**config.mk**
```make
export PLATFORM = ihp-sg13g2
export DESIGN_NAME = flit_demux_1ton
export DESIGN_NICKNAME = d
export VERILOG_FILES = /design/src/rtl/flit_demux_1ton.sv
export SDC_FILE = /design/constraint.sdc
export NUM_CORES = 1
export LEC_CHECK = 0
export BUFFER_PORTS_ARGS = -buffer_cell sg13g2_buf_2
export CAP_MARGIN = 20
export CORE_UTILIZATION = 35
export CTS_BUF_LIST = sg13g2_buf_8
export DETAILED_ROUTE_END_ITERATION = 10
export PLACE_DENSITY = 0.69
export SLEW_MARGIN = 20
export SYNTH_ARGS = -nofsm -noshare
export SYNTH_HDL_FRONTEND = slang
export SYNTH_SLANG_ARGS = --single-unit
```
**constraint.sdc**
```tcl
create_clock -name clk -period 1.3 [get_ports clk]
set_input_delay 0 -clock clk [delete_from_list [all_inputs] [get_ports clk]]
set_output_delay 0 -clock clk [all_outputs]
set_load 0.005 [all_outputs]
```
**src/rtl/flit_demux_1ton.sv**
```systemverilog
// Wormhole 1-to-N flit demultiplexer. A head flit locks its packet's path to one
// output port until the tail. A single output register is shared by all ports.
module flit_demux_1ton #(
    parameter int unsigned NUM_PORTS = 5,
    parameter int unsigned FLIT_W    = 16,
    parameter int unsigned PORT_W    = $clog2(NUM_PORTS)
) (
    input  logic                 clk,
    input  logic                 rst_n,
    input  logic                 in_valid,
    output logic                 in_ready,
    input  logic [FLIT_W-1:0]    in_flit,
    output logic [NUM_PORTS-1:0] out_valid,
    input  logic [NUM_PORTS-1:0] out_ready,
    output logic [FLIT_W-1:0]    out_flit,
    output logic                 err,
    input  logic                 err_clr,
    output logic                 busy
);

    typedef enum logic [1:0] {
        IDLE   = 2'd0,
        LOCKED = 2'd1,
        DROP   = 2'd2
    } state_e;

    localparam logic [1:0] T_BODY = 2'b00;
    localparam logic [1:0] T_HEAD = 2'b01;
    localparam logic [1:0] T_TAIL = 2'b10;
    localparam logic [1:0] T_HT   = 2'b11;

    state_e                 state_q, state_d;
    logic [PORT_W-1:0]      lock_port_q, lock_port_d;
    logic [PORT_W-1:0]      fwd_port;
    logic [NUM_PORTS-1:0]   out_valid_q;
    logic [FLIT_W-1:0]      out_flit_q;
    logic                   err_q, busy_q;
    logic                   xfer, drain, fwd, set_err, dest_ok, is_head;
    logic [1:0]             ftype;
    logic [PORT_W-1:0]      dest;

    assign ftype   = in_flit[FLIT_W-1 -: 2];
    assign dest    = in_flit[PORT_W-1:0];
    assign dest_ok = 32'(dest) < NUM_PORTS;
    assign is_head = (ftype == T_HEAD) || (ftype == T_HT);

    // out_valid_q is one-hot on the buffered port, so masking selects its ready only
    assign drain    = |(out_valid_q & out_ready);
    assign in_ready = (state_q == DROP) || !(|out_valid_q) || drain;
    assign xfer     = in_valid && in_ready;

    // State register
    always_ff @(posedge clk or negedge rst_n) begin
        if (!rst_n) begin
            state_q     <= IDLE;
            lock_port_q <= '0;
        end else begin
            state_q     <= state_d;
            lock_port_q <= lock_port_d;
        end
    end

    // Next-state logic
    always_comb begin
        state_d     = state_q;
        lock_port_d = lock_port_q;
        if (xfer) begin
            case (state_q)
                IDLE: begin
                    if (ftype == T_HEAD) begin
                        if (dest_ok) begin
                            state_d     = LOCKED;
                            lock_port_d = dest;
                        end else begin
                            state_d = DROP;
                        end
                    end
                end
                LOCKED:  if (ftype == T_TAIL) state_d = IDLE;
                DROP:    if (ftype == T_TAIL) state_d = IDLE;
                default: state_d = IDLE;
            endcase
        end
    end

    // Forward / discard decision for the accepted flit
    always_comb begin
        fwd      = 1'b0;
        fwd_port = lock_port_q;
        set_err  = 1'b0;
        if (xfer) begin
            case (state_q)
                IDLE: begin
                    if (is_head && dest_ok) begin
                        fwd      = 1'b1;
                        fwd_port = dest;
                    end else begin
                        set_err = 1'b1;
                    end
                end
                LOCKED: begin
                    if (is_head) set_err = 1'b1;
                    else         fwd     = 1'b1;
                end
                default: ;
            endcase
        end
    end

    // Output register, sticky error and busy flag
    always_ff @(posedge clk or negedge rst_n) begin
        if (!rst_n) begin
            out_valid_q <= '0;
            out_flit_q  <= '0;
            err_q       <= 1'b0;
            busy_q      <= 1'b0;
        end else begin
            if (fwd) begin
                out_valid_q <= NUM_PORTS'(1) << fwd_port;
                out_flit_q  <= in_flit;
            end else if (drain) begin
                out_valid_q <= '0;
            end
            if (set_err)      err_q <= 1'b1;
            else if (err_clr) err_q <= 1'b0;
            busy_q <= (state_d != IDLE);
        end
    end

    assign out_valid = out_valid_q;
    assign out_flit  = out_flit_q;
    assign err       = err_q;
    assign busy      = busy_q;

endmodule

```
==> results.yml, run 1 <==
critical_path:
  worst-path-buf-inv: 0
  cp.depth: 6
  worstReg2RegStart: "out_valid[4]$_DFFE_PN0P_"
  critPathKind: "reg2reg"
  start_kind: "flop"
  cp_slowest_cell: "mux2_2"
  critPathLaunch: "out_valid[4]$_DFFE_PN0P_"
  r2r_slack_ns: 0.11
  worstRegToRegCells: 6
  max_stage_delay_ns: 0.23
  critPathCapture: "out_valid[0]$_DFFE_PN0P_"
  end_kind: "flop"
  required_ns: 1.33
  crit_chain: "nor3_2, a22oi_1, a21oi_2, mux2_2, nor3_1, a21o_1"
  arrival_ns: 1.22
  path_delay_family: "compound AO/OA/AOI/OAI gates"
  crit_fanout: 6
  r2r_end: "out_valid[0]$_DFFE_PN0P_"
route:
  drtPass1Iterations: 4
  vias_per_cell: 5.466
  drcViolationCount: 0
  drtAntennaViolNets: 0
  drt-metal2-wl_um: 2405
  vias: 1044
  totalWireLength_um: 4577
  avgRoutedWirePerCell_um: 23.96
  dr_wl_metal3_um: 2171
  routed-wl-metal4_um: 0
  drt_iter0_drc: 63
yosys:
  synth_cell_types: 25
  synth_cells: 127
  ys_seq_elements: 28
  ys_seq_area_frac: 0.5535
  yosys_warnings: 1
  syn_area_mm2: 0.002478
  synth_nets: 152
  synth.avg_cell_area_um2: 19.52
cts:
  cts_tree: "built"
  htree_levels: 2
  cts_buffers: 5
  cts.sinks: 28
  path_clk_slew_ns: 0.03
  insertion_delay_ns: 0.14
  root_buffer: "buf_8"
  cts_max_path_buffers: 2
  postCtsHoldBufs: 0
floorplan:
  coreArea_mm2: 0.006630
  die_area_mm2: 0.01420
  nWellTaps: 0
  dieWidth_um: 119.2
  pin_count: 49
  rows: 21
  die_h_um: 119.2
  start_util: 0.3738
cells_and_area:
  syn_to_final_growth_pct: 24.38
  final_nets: 218
  mostFrequentLayoutCells: "50 x buf_2, 28 x dfrbpq_1, 17 x nand2_1, 13 x mux2_1, 12 x o21ai_1"
  diodes: 0
  drive_above_1_share: 0.3508
  final_common_cell: "buf_2"
  final_util: 0.4650
power:
  finalPower_w: 0.003489
  pwr_density_cell_mw_per_mm2: 1132
  leakagePower_nw: 241.9
  ir_drop_mv: 9.424
place:
  io_buffers: 48
  gp_congestion: 0.5398
  dpl.hpwl_um: 3744
sta:
  min_period_ns: 1.195
  slew_viol_final: 0
  period_share: 0.9191
  max_slew_margin: 0.9027
  fmax_mhz: 837.0
  tns_ns: 0
  setup_viol: 0
  grt_setup_unrepaired: "no"
  finalHoldViolations: 0
  clock_skew_ns: 0.002400
  drv_fanout: 0
  worstMarginPinSlew_ns: 0.2440
global_routing:
  grt_pass1_wl_um: 7408
  grt_start_max_net_pins: 9
  grt.total_usage: 0.04783
  gr-total-overflow: 0
  grt_pass1_vias: 1213
  antenna_found_initial: 0
hold_path:
  hold_class: "in2reg"
run_status:
  status: "completed"
flow_run:
  cap_violations: 0
-- worst min path at each step --
stage	start	endpoint	slack (ns)	cells past startpoint
after floorplan	rst_n	busy$_DFF_PN0_	0.1	0
after global placement	in_flit[8]	out_flit[8]$_DFFE_PN0P_	0.19	2
after detailed placement	in_flit[11]	out_flit[11]$_DFFE_PN0P_	0.19	2
after CTS	in_flit[11]	out_flit[11]$_DFFE_PN0P_	0.04	2
after global routing	in_flit[9]	out_flit[9]$_DFFE_PN0P_	0.04	2
final	in_flit[3]	out_flit[3]$_DFFE_PN0P_	0.05	2
-- final cells by class --
| cell class | instances | area [µm²] |
|---|---|---|
| multi-input cells | 87 | 987.0 |
| repair buffers | 63 | 562.5 |
| fillers | 395 | 3547 |
| clock buffers | 5 | 117.9 |
| inverters | 8 | 43.55 |
| flip-flops and latches | 28 | 1372 |
-- cells by family after synthesis --
group | after synthesis | share of synthesized area
DFF | 28 | 0.5535
AOI/OAI and AO/OA | 26 | 0.1083
muxes | 19 | 0.1435
buffers and inverters | 12 | 0.05125
and+or+nand+nor | 42 | 0.1435
-- per-layer routing --
| metal | part of all wire | global-route usage | vias up |
|---|---|---|---|
| Metal1 | - | - | 594 |
| Metal2 | 0.53 | 0.1133 | 450 |
| Metal3 | 0.47 | 0.08158 | 0 |
| Metal4 | 0 | 0 | 0 |
| Metal5 | 0 | 0 | - |
-- per-stage QoR --
| stage | setup slack, ns | instance area, µm² | std cells | hold WS [ns] |
|---|---|---|---|---|
| after floorplan | 0.2076 | 2478 | 127 | 0.09557 |
| after global placement | 0.04173 | 2914 | 181 | 0.1891 |
| after detailed placement | 0.02995 | 2914 | 181 | 0.1899 |
| after CTS | 0.01807 | 3032 | 186 | 0.03863 |
| after global routing | 0.02550 | 3083 | 191 | 0.03875 |
| final | 0.1052 | 3083 | 191 | 0.04673 |
-- repair_timing --
item,CTS,global route
setup endpoints to repair,0,18
gates resized for setup,0,3
setup buffers,0,5
-- cells in the mapped netlist, drive strengths merged --
master	count	area share
nor2	5	0.015
buf	4	0.034
a21o	2	0.010
dfrbpq	28	0.55
nor2b	6	0.025
nand2	17	0.050
inv	8	0.018
a22oi	5	0.022
mux2	19	0.14
nor4	1	0.0044
nand2b	4	0.015
nand4	1	0.0044
a221oi	2	0.012
o21ai	12	0.044
a21oi	5	0.020
or2	2	0.0073
nor3	3	0.011
nand3	1	0.0037
and3	1	0.0051
and2	1	0.0037
-- state kept, by name (all words and copies together), names as in the netlist --
register	flops
out_flit	16
out_valid	5
lock_port_q	3
state_q	2
busy	1
err	1
-- power breakdown --
part / internal [W] / switching [W]
logic: 0.000665 / 0.000499
registers: 0.00171 / 0.000149
clock network: 0.000284 / 0.000186
total: 0.00265 / 0.000834
(Power assumes the default switching activity.)
==> inputs of run 2 (changes only) <==
--- a/config.mk
+++ b/config.mk
@@ -11,7 +11,7 @@
 export CTS_BUF_LIST = sg13g2_buf_8
 export DETAILED_ROUTE_END_ITERATION = 10
 export PLACE_DENSITY = 0.69
-export SLEW_MARGIN = 20
+export SKIP_CTS_REPAIR_TIMING = 1
 export SYNTH_ARGS = -nofsm -noshare
 export SYNTH_HDL_FRONTEND = slang
 export SYNTH_SLANG_ARGS = --single-unit
==> constraint.sdc (replaced) <==
create_clock -name clk -period 1.4 [get_ports clk]
set_input_delay 0 -clock clk [delete_from_list [all_inputs] [get_ports clk]]
set_output_delay 0 -clock clk [all_outputs]
set_load 0.005 [all_outputs]
==> run 2 against run 1 <==
Net effect: power shrank 7.8%; final cell count shrank 2.1%; critical path depth is the same; via count grew 2.1%; fmax shrank 3.2%; register-to-register slack gained 0.06 ns; sequential share of layout area grew 0.61 points; worst hold slack lost 0.0075 ns; global-route usage grew 0.051 points; critical endpoint unchanged; largest power group unchanged.
==> results.yml, run 2 (synthesis results as in run 1) <==
sta:
  slew_viol_final: 0
  period_share: 0.8820
  grt_setup_unrepaired: "no"
  setup_viol: 0
  worstMarginPinSlew_ns: 0.2099
  fin_ws_ns: 0.1653
  max_slew_margin: 0.9163
  finalHoldViolations: 0
  fmax_mhz: 809.9
  drv_fanout: 0
  tns_ns: 0
  clock_skew_ns: 0.004719
  min_period_ns: 1.235
power:
  leakagePower_nw: 243.9
  ir_drop_mv: 5.568
  pwr_density_cell_mw_per_mm2: 1058
cells_and_area:
  diodes: 0
  final_util: 0.4587
  syn_to_final_growth_pct: 22.69
  largest_reg_flops: 16
  final_common_cell: "buf_2"
  fin_cells: 187
  mostFrequentLayoutCells: "51 x buf_2, 28 x dfrbpq_1, 17 x nand2_1, 13 x mux2_1, 12 x o21ai_1"
  fin_area_mm2: 0.003041
  drive_above_1_share: 0.3529
  final_nets: 214
place:
  io_buffers: 48
  gp_congestion: 0.5410
  place_ws_ns: 0.1049
  dpl.hpwl_um: 3828
  dp_cells: 180
  dpl_cell_area_mm2: 0.002907
global_routing:
  antenna_found_initial: 0
  grt_start_max_net_pins: 9
  grt.total_usage: 0.04834
  metal2_usage: 0.1216
  grt_pass1_vias: 1194
  grt_use_metal4: 0
  gr-total-overflow: 0
  grt_pass1_wl_um: 7516
  use_metal3: 0.07700
  busiest_layer: "Metal2"
route:
  avgRoutedWirePerCell_um: 25.17
  vias: 1066
  drtPass1Iterations: 4
  totalWireLength_um: 4706
  drtAntennaViolNets: 0
  drcViolationCount: 0
  vias_per_cell: 5.701
  drt_iter0_drc: 64
cts:
  root_buffer: "buf_8"
  cts.sinks: 28
  cts_tree: "built"
  htree_levels: 2
  cts_max_path_buffers: 2
  insertion_delay_ns: 0.15
  cts_buffers: 5
  path_clk_slew_ns: 0.03
floorplan:
  rows: 21
  pin_count: 49
  die_h_um: 119.2
  coreArea_mm2: 0.006630
  start_util: 0.3738
  die_area_mm2: 0.01420
  nWellTaps: 0
  dieWidth_um: 119.2
critical_path:
  cp_slowest_cell: "mux2_2"
  r2r_end: "out_valid[0]$_DFFE_PN0P_"
  worstReg2RegStart: "out_valid[4]$_DFFE_PN0P_"
  max_stage_delay_ns: 0.23
  crit_fanout: 6
  crit_chain: "nor3_1, a22oi_1, a21oi_2, mux2_2, nor3_1, a21o_1"
  critPathKind: "reg2reg"
  required_ns: 1.43
  r2r_slack_ns: 0.17
  worstRegToRegCells: 6
  crit_top_cell: "nor3_1"
  start_kind: "flop"
  end_kind: "flop"
  arrival_ns: 1.27
hold_path:
  min_to: "err$_DFFE_PN0P_"
  hp-start: "err_clr"
  hold_path_depth: 3
  hold_class: "in2reg"
flow_run:
  cap_violations: 0
run_status:
  status: "completed"
run 2: worst max path at each step:
| stage | to | cells past startpoint | start | slack [ns] |
|---|---|---|---|---|
| 2_1_floorplan | out_valid[0]$_DFFE_PN0P_ | 6 | out_valid[4]$_DFFE_PN0P_ | 0.31 |
| 3_3_place_gp | out_flit[6]$_DFFE_PN0P_ | 5 | out_valid[4]$_DFFE_PN0P_ | 0.14 |
| 3_5_place_dp | out_flit[4]$_DFFE_PN0P_ | 5 | out_valid[4]$_DFFE_PN0P_ | 0.10 |
| 4_1_cts | out_flit[4]$_DFFE_PN0P_ | 5 | out_valid[4]$_DFFE_PN0P_ | 0.09 |
| 5_1_grt | out_valid[0]$_DFFE_PN0P_ | 6 | out_valid[4]$_DFFE_PN0P_ | 0.0009 |
| 6_report | out_valid[0]$_DFFE_PN0P_ | 6 | out_valid[4]$_DFFE_PN0P_ | 0.17 |
run 2: power breakdown:
group,total [W],internal (W),switching (W)
Clock,0.000447,0.000264,0.000183
Sequential,0.00172,0.00158,0.000134
Combinational,0.00105,0.000595,0.000459
run 2: area by class of cell:
type	instances	area, µm²
multi-input cells	87	979.8
flip-flops and latches	28	1372
repair buffers	59	528.0
fillers	387	3589
clock buffers	5	117.9
inverters	8	43.55
run 2: per-layer routing:
layer | vias up | wire length [µm]
Metal1 | 580 | -
Metal4 | 0 | 50
Metal3 | 12 | 2138
Metal2 | 474 | 2517
Metal5 | - | 0
run 2: through the flow:
stage | hold slack [ns] | power, W
3_5_place_dp | 0.1931 | 0.002785
3_3_place_gp | 0.1887 | 0.002768
6_report | 0.03918 | 0.003217
4_1_cts | 0.03472 | 0.003237
5_1_grt | 0.03581 | 0.003415
2_1_floorplan | 0.09557 | 0.002408
run 2: worst max-delay path: cells and delay by family (launching register included):
family | cells | cell delay [ns]
AO/OA/AOI/OAI | 3 | 0.42
flip-flops | 1 | 0.20
multiplexers | 1 | 0.23
AND/OR/NAND/NOR | 2 | 0.27
==> inputs of run 3 (changes only) <==
--- a/config.mk
+++ b/config.mk
@@ -10,7 +10,6 @@
 export CORE_UTILIZATION = 35
 export CTS_BUF_LIST = sg13g2_buf_8
 export DETAILED_ROUTE_END_ITERATION = 10
-export PLACE_DENSITY = 0.69
 export SKIP_CTS_REPAIR_TIMING = 1
 export SYNTH_ARGS = -nofsm -noshare
 export SYNTH_HDL_FRONTEND = slang
==> run 3 against run 2 <==
Net effect: first-iteration DRC count up 28%; sequential share of layout area up 0.46 points; fmax down 1.9%; via count up 3.3%; sequential power about the same; worst hold slack better by 0.0042 ns; critical path type unchanged; critical endpoint is now out_flit[13]$_DFFE_PN0P_; largest power group unchanged.
==> results.yml, run 3 (synthesis results as in run 1) <==
place:
  io_buffers: 48
  gp_congestion: 0.5342
  dpl_cell_area_mm2: 0.002892
  dpl.hpwl_um: 4032
route:
  vias_per_cell: 5.984
  totalWireLength_um: 4905
  vias: 1101
  drt_iter0_drc: 82
  drcViolationCount: 0
  avgRoutedWirePerCell_um: 26.66
  drtPass1Iterations: 3
  drtAntennaViolNets: 0
sta:
  grt_setup_unrepaired: "no"
  finalHoldViolations: 0
  clock_skew_ns: 0.002160
  drv_fanout: 0
  setup_viol: 0
  period_share: 0.8992
  fmax_mhz: 794.4
  tns_ns: 0
  fin_hold_ws_ns: 0.04334
  min_period_ns: 1.259
  slew_viol_final: 0
  max_slew_margin: 0.9083
  worstMarginPinSlew_ns: 0.2300
flow_run:
  cap_violations: 0
global_routing:
  antenna_found_initial: 0
  grt_start_max_net_pins: 9
  gr-total-overflow: 0
  grt.total_usage: 0.05066
  grt_pass1_vias: 1204
  grt_pass1_wl_um: 7812
cells_and_area:
  syn_to_final_growth_pct: 21.45
  diodes: 0
  final_nets: 211
  final_common_cell: "buf_2"
  largest_reg_flops: 16
  drive_above_1_share: 0.3478
  mostFrequentLayoutCells: "50 x buf_2, 28 x dfrbpq_1, 17 x nand2_1, 13 x mux2_1, 12 x o21ai_1"
  final_util: 0.4540
  fin_area_mm2: 0.003010
critical_path:
  critPathKind: "reg2reg"
  worst-path-buf-inv: 2
  worstReg2RegStart: "out_valid[4]$_DFFE_PN0P_"
  r2r_end: "out_flit[13]$_DFFE_PN0P_"
  arrival_ns: 1.29
  end_kind: "flop"
  r2r_slack_ns: 0.14
  path_delay_family: "buffers and inverters"
  max_stage_delay_ns: 0.20
  crit_fanout: 8
  required_ns: 1.43
  crit_chain: "nor3_1, nand2_1, a221oi_1, buf_1, buf_2, mux2_1"
  start_kind: "flop"
  worstRegToRegCells: 6
  cp_slowest_cell: "dfrbpq_1"
cts:
  root_buffer: "buf_8"
  path_clk_slew_ns: 0.03
  cts_max_path_buffers: 2
  cts_tree: "built"
  cts_buffers: 5
  cts.sinks: 28
  htree_levels: 2
  insertion_delay_ns: 0.14
floorplan:
  die_h_um: 119.2
  nWellTaps: 0
  coreArea_mm2: 0.006630
  rows: 21
  die_area_mm2: 0.01420
  pin_count: 49
  start_util: 0.3738
  dieWidth_um: 119.2
hold_path:
  min_to: "out_flit[3]$_DFFE_PN0P_"
  hold_path_depth: 2
  hp-start: "in_flit[3]"
  hold_class: "in2reg"
run_status:
  status: "completed"
power:
  ir_drop_mv: 4.968
  pwr_density_cell_mw_per_mm2: 1063
  leakagePower_nw: 243.3
## run 3: cell count changes in the layout (fill, tap and decap cells not counted), sizes merged
cell  previous run  this run
buf             64        61
## run 3: worst max path at each step
| stage | startpoint | end | slack (ns) | depth (start not counted) |
|---|---|---|---|---|
| floorplan | out_valid[4]$_DFFE_PN0P_ | out_valid[0]$_DFFE_PN0P_ | 0.31 | 6 |
| global placement | out_valid[4]$_DFFE_PN0P_ | out_flit[10]$_DFFE_PN0P_ | 0.17 | 6 |
| detailed placement | out_valid[4]$_DFFE_PN0P_ | out_flit[10]$_DFFE_PN0P_ | 0.14 | 6 |
| CTS | out_valid[0]$_DFFE_PN0P_ | out_flit[13]$_DFFE_PN0P_ | 0.13 | 6 |
| global route | out_valid[4]$_DFFE_PN0P_ | out_valid[0]$_DFFE_PN0P_ | 0.002 | 6 |
| finish | out_valid[4]$_DFFE_PN0P_ | out_flit[13]$_DFFE_PN0P_ | 0.14 | 6 |
## run 3: through the flow
stage / power, W / std cells / setup slack (ns)
global route: 0.003394 / 184 / 0.001601
finish: 0.003200 / 184 / 0.1411
CTS: 0.003233 / 184 / 0.1284
global placement: 0.002756 / 179 / 0.1738
detailed placement: 0.002782 / 179 / 0.1381
floorplan: 0.002408 / 127 / 0.3076
## run 3: area by class of cell
type                    count  area [µm²]
flip-flops and latches     28        1372
multi-input cells          87       979.8
inverters                   8       43.55
clock buffers               5       117.9
fillers                   405        3620
repair buffers             56       497.1
## run 3: where the power goes
group          internal (W)  total (W)  switching, W
Combinational      0.000579    0.00103      0.000448
Sequential          0.00158    0.00173      0.000145
Clock              0.000264   0.000445      0.000181
Total               0.00243    0.00320      0.000774
## run 3: worst reg2reg max path: stages (launching register included)
cell      delay (ns)
dfrbpq_1        0.20
nor3_1          0.16
nand2_1         0.10
a221oi_1        0.15
buf_1           0.17
buf_2           0.18
mux2_1          0.18
## run 3: layer usage
| layer | track usage | share of wire | wire [µm] | vias to the layer above |
|---|---|---|---|---|
| Metal1 | - | - | - | 578 |
| Metal2 | 0.1143 | 0.47 | 2298 | 515 |
| Metal3 | 0.09072 | 0.53 | 2586 | 8 |
| Metal4 | 0 | 0.0041 | 20 | 0 |
| Metal5 | 0 | 0 | 0 | - |
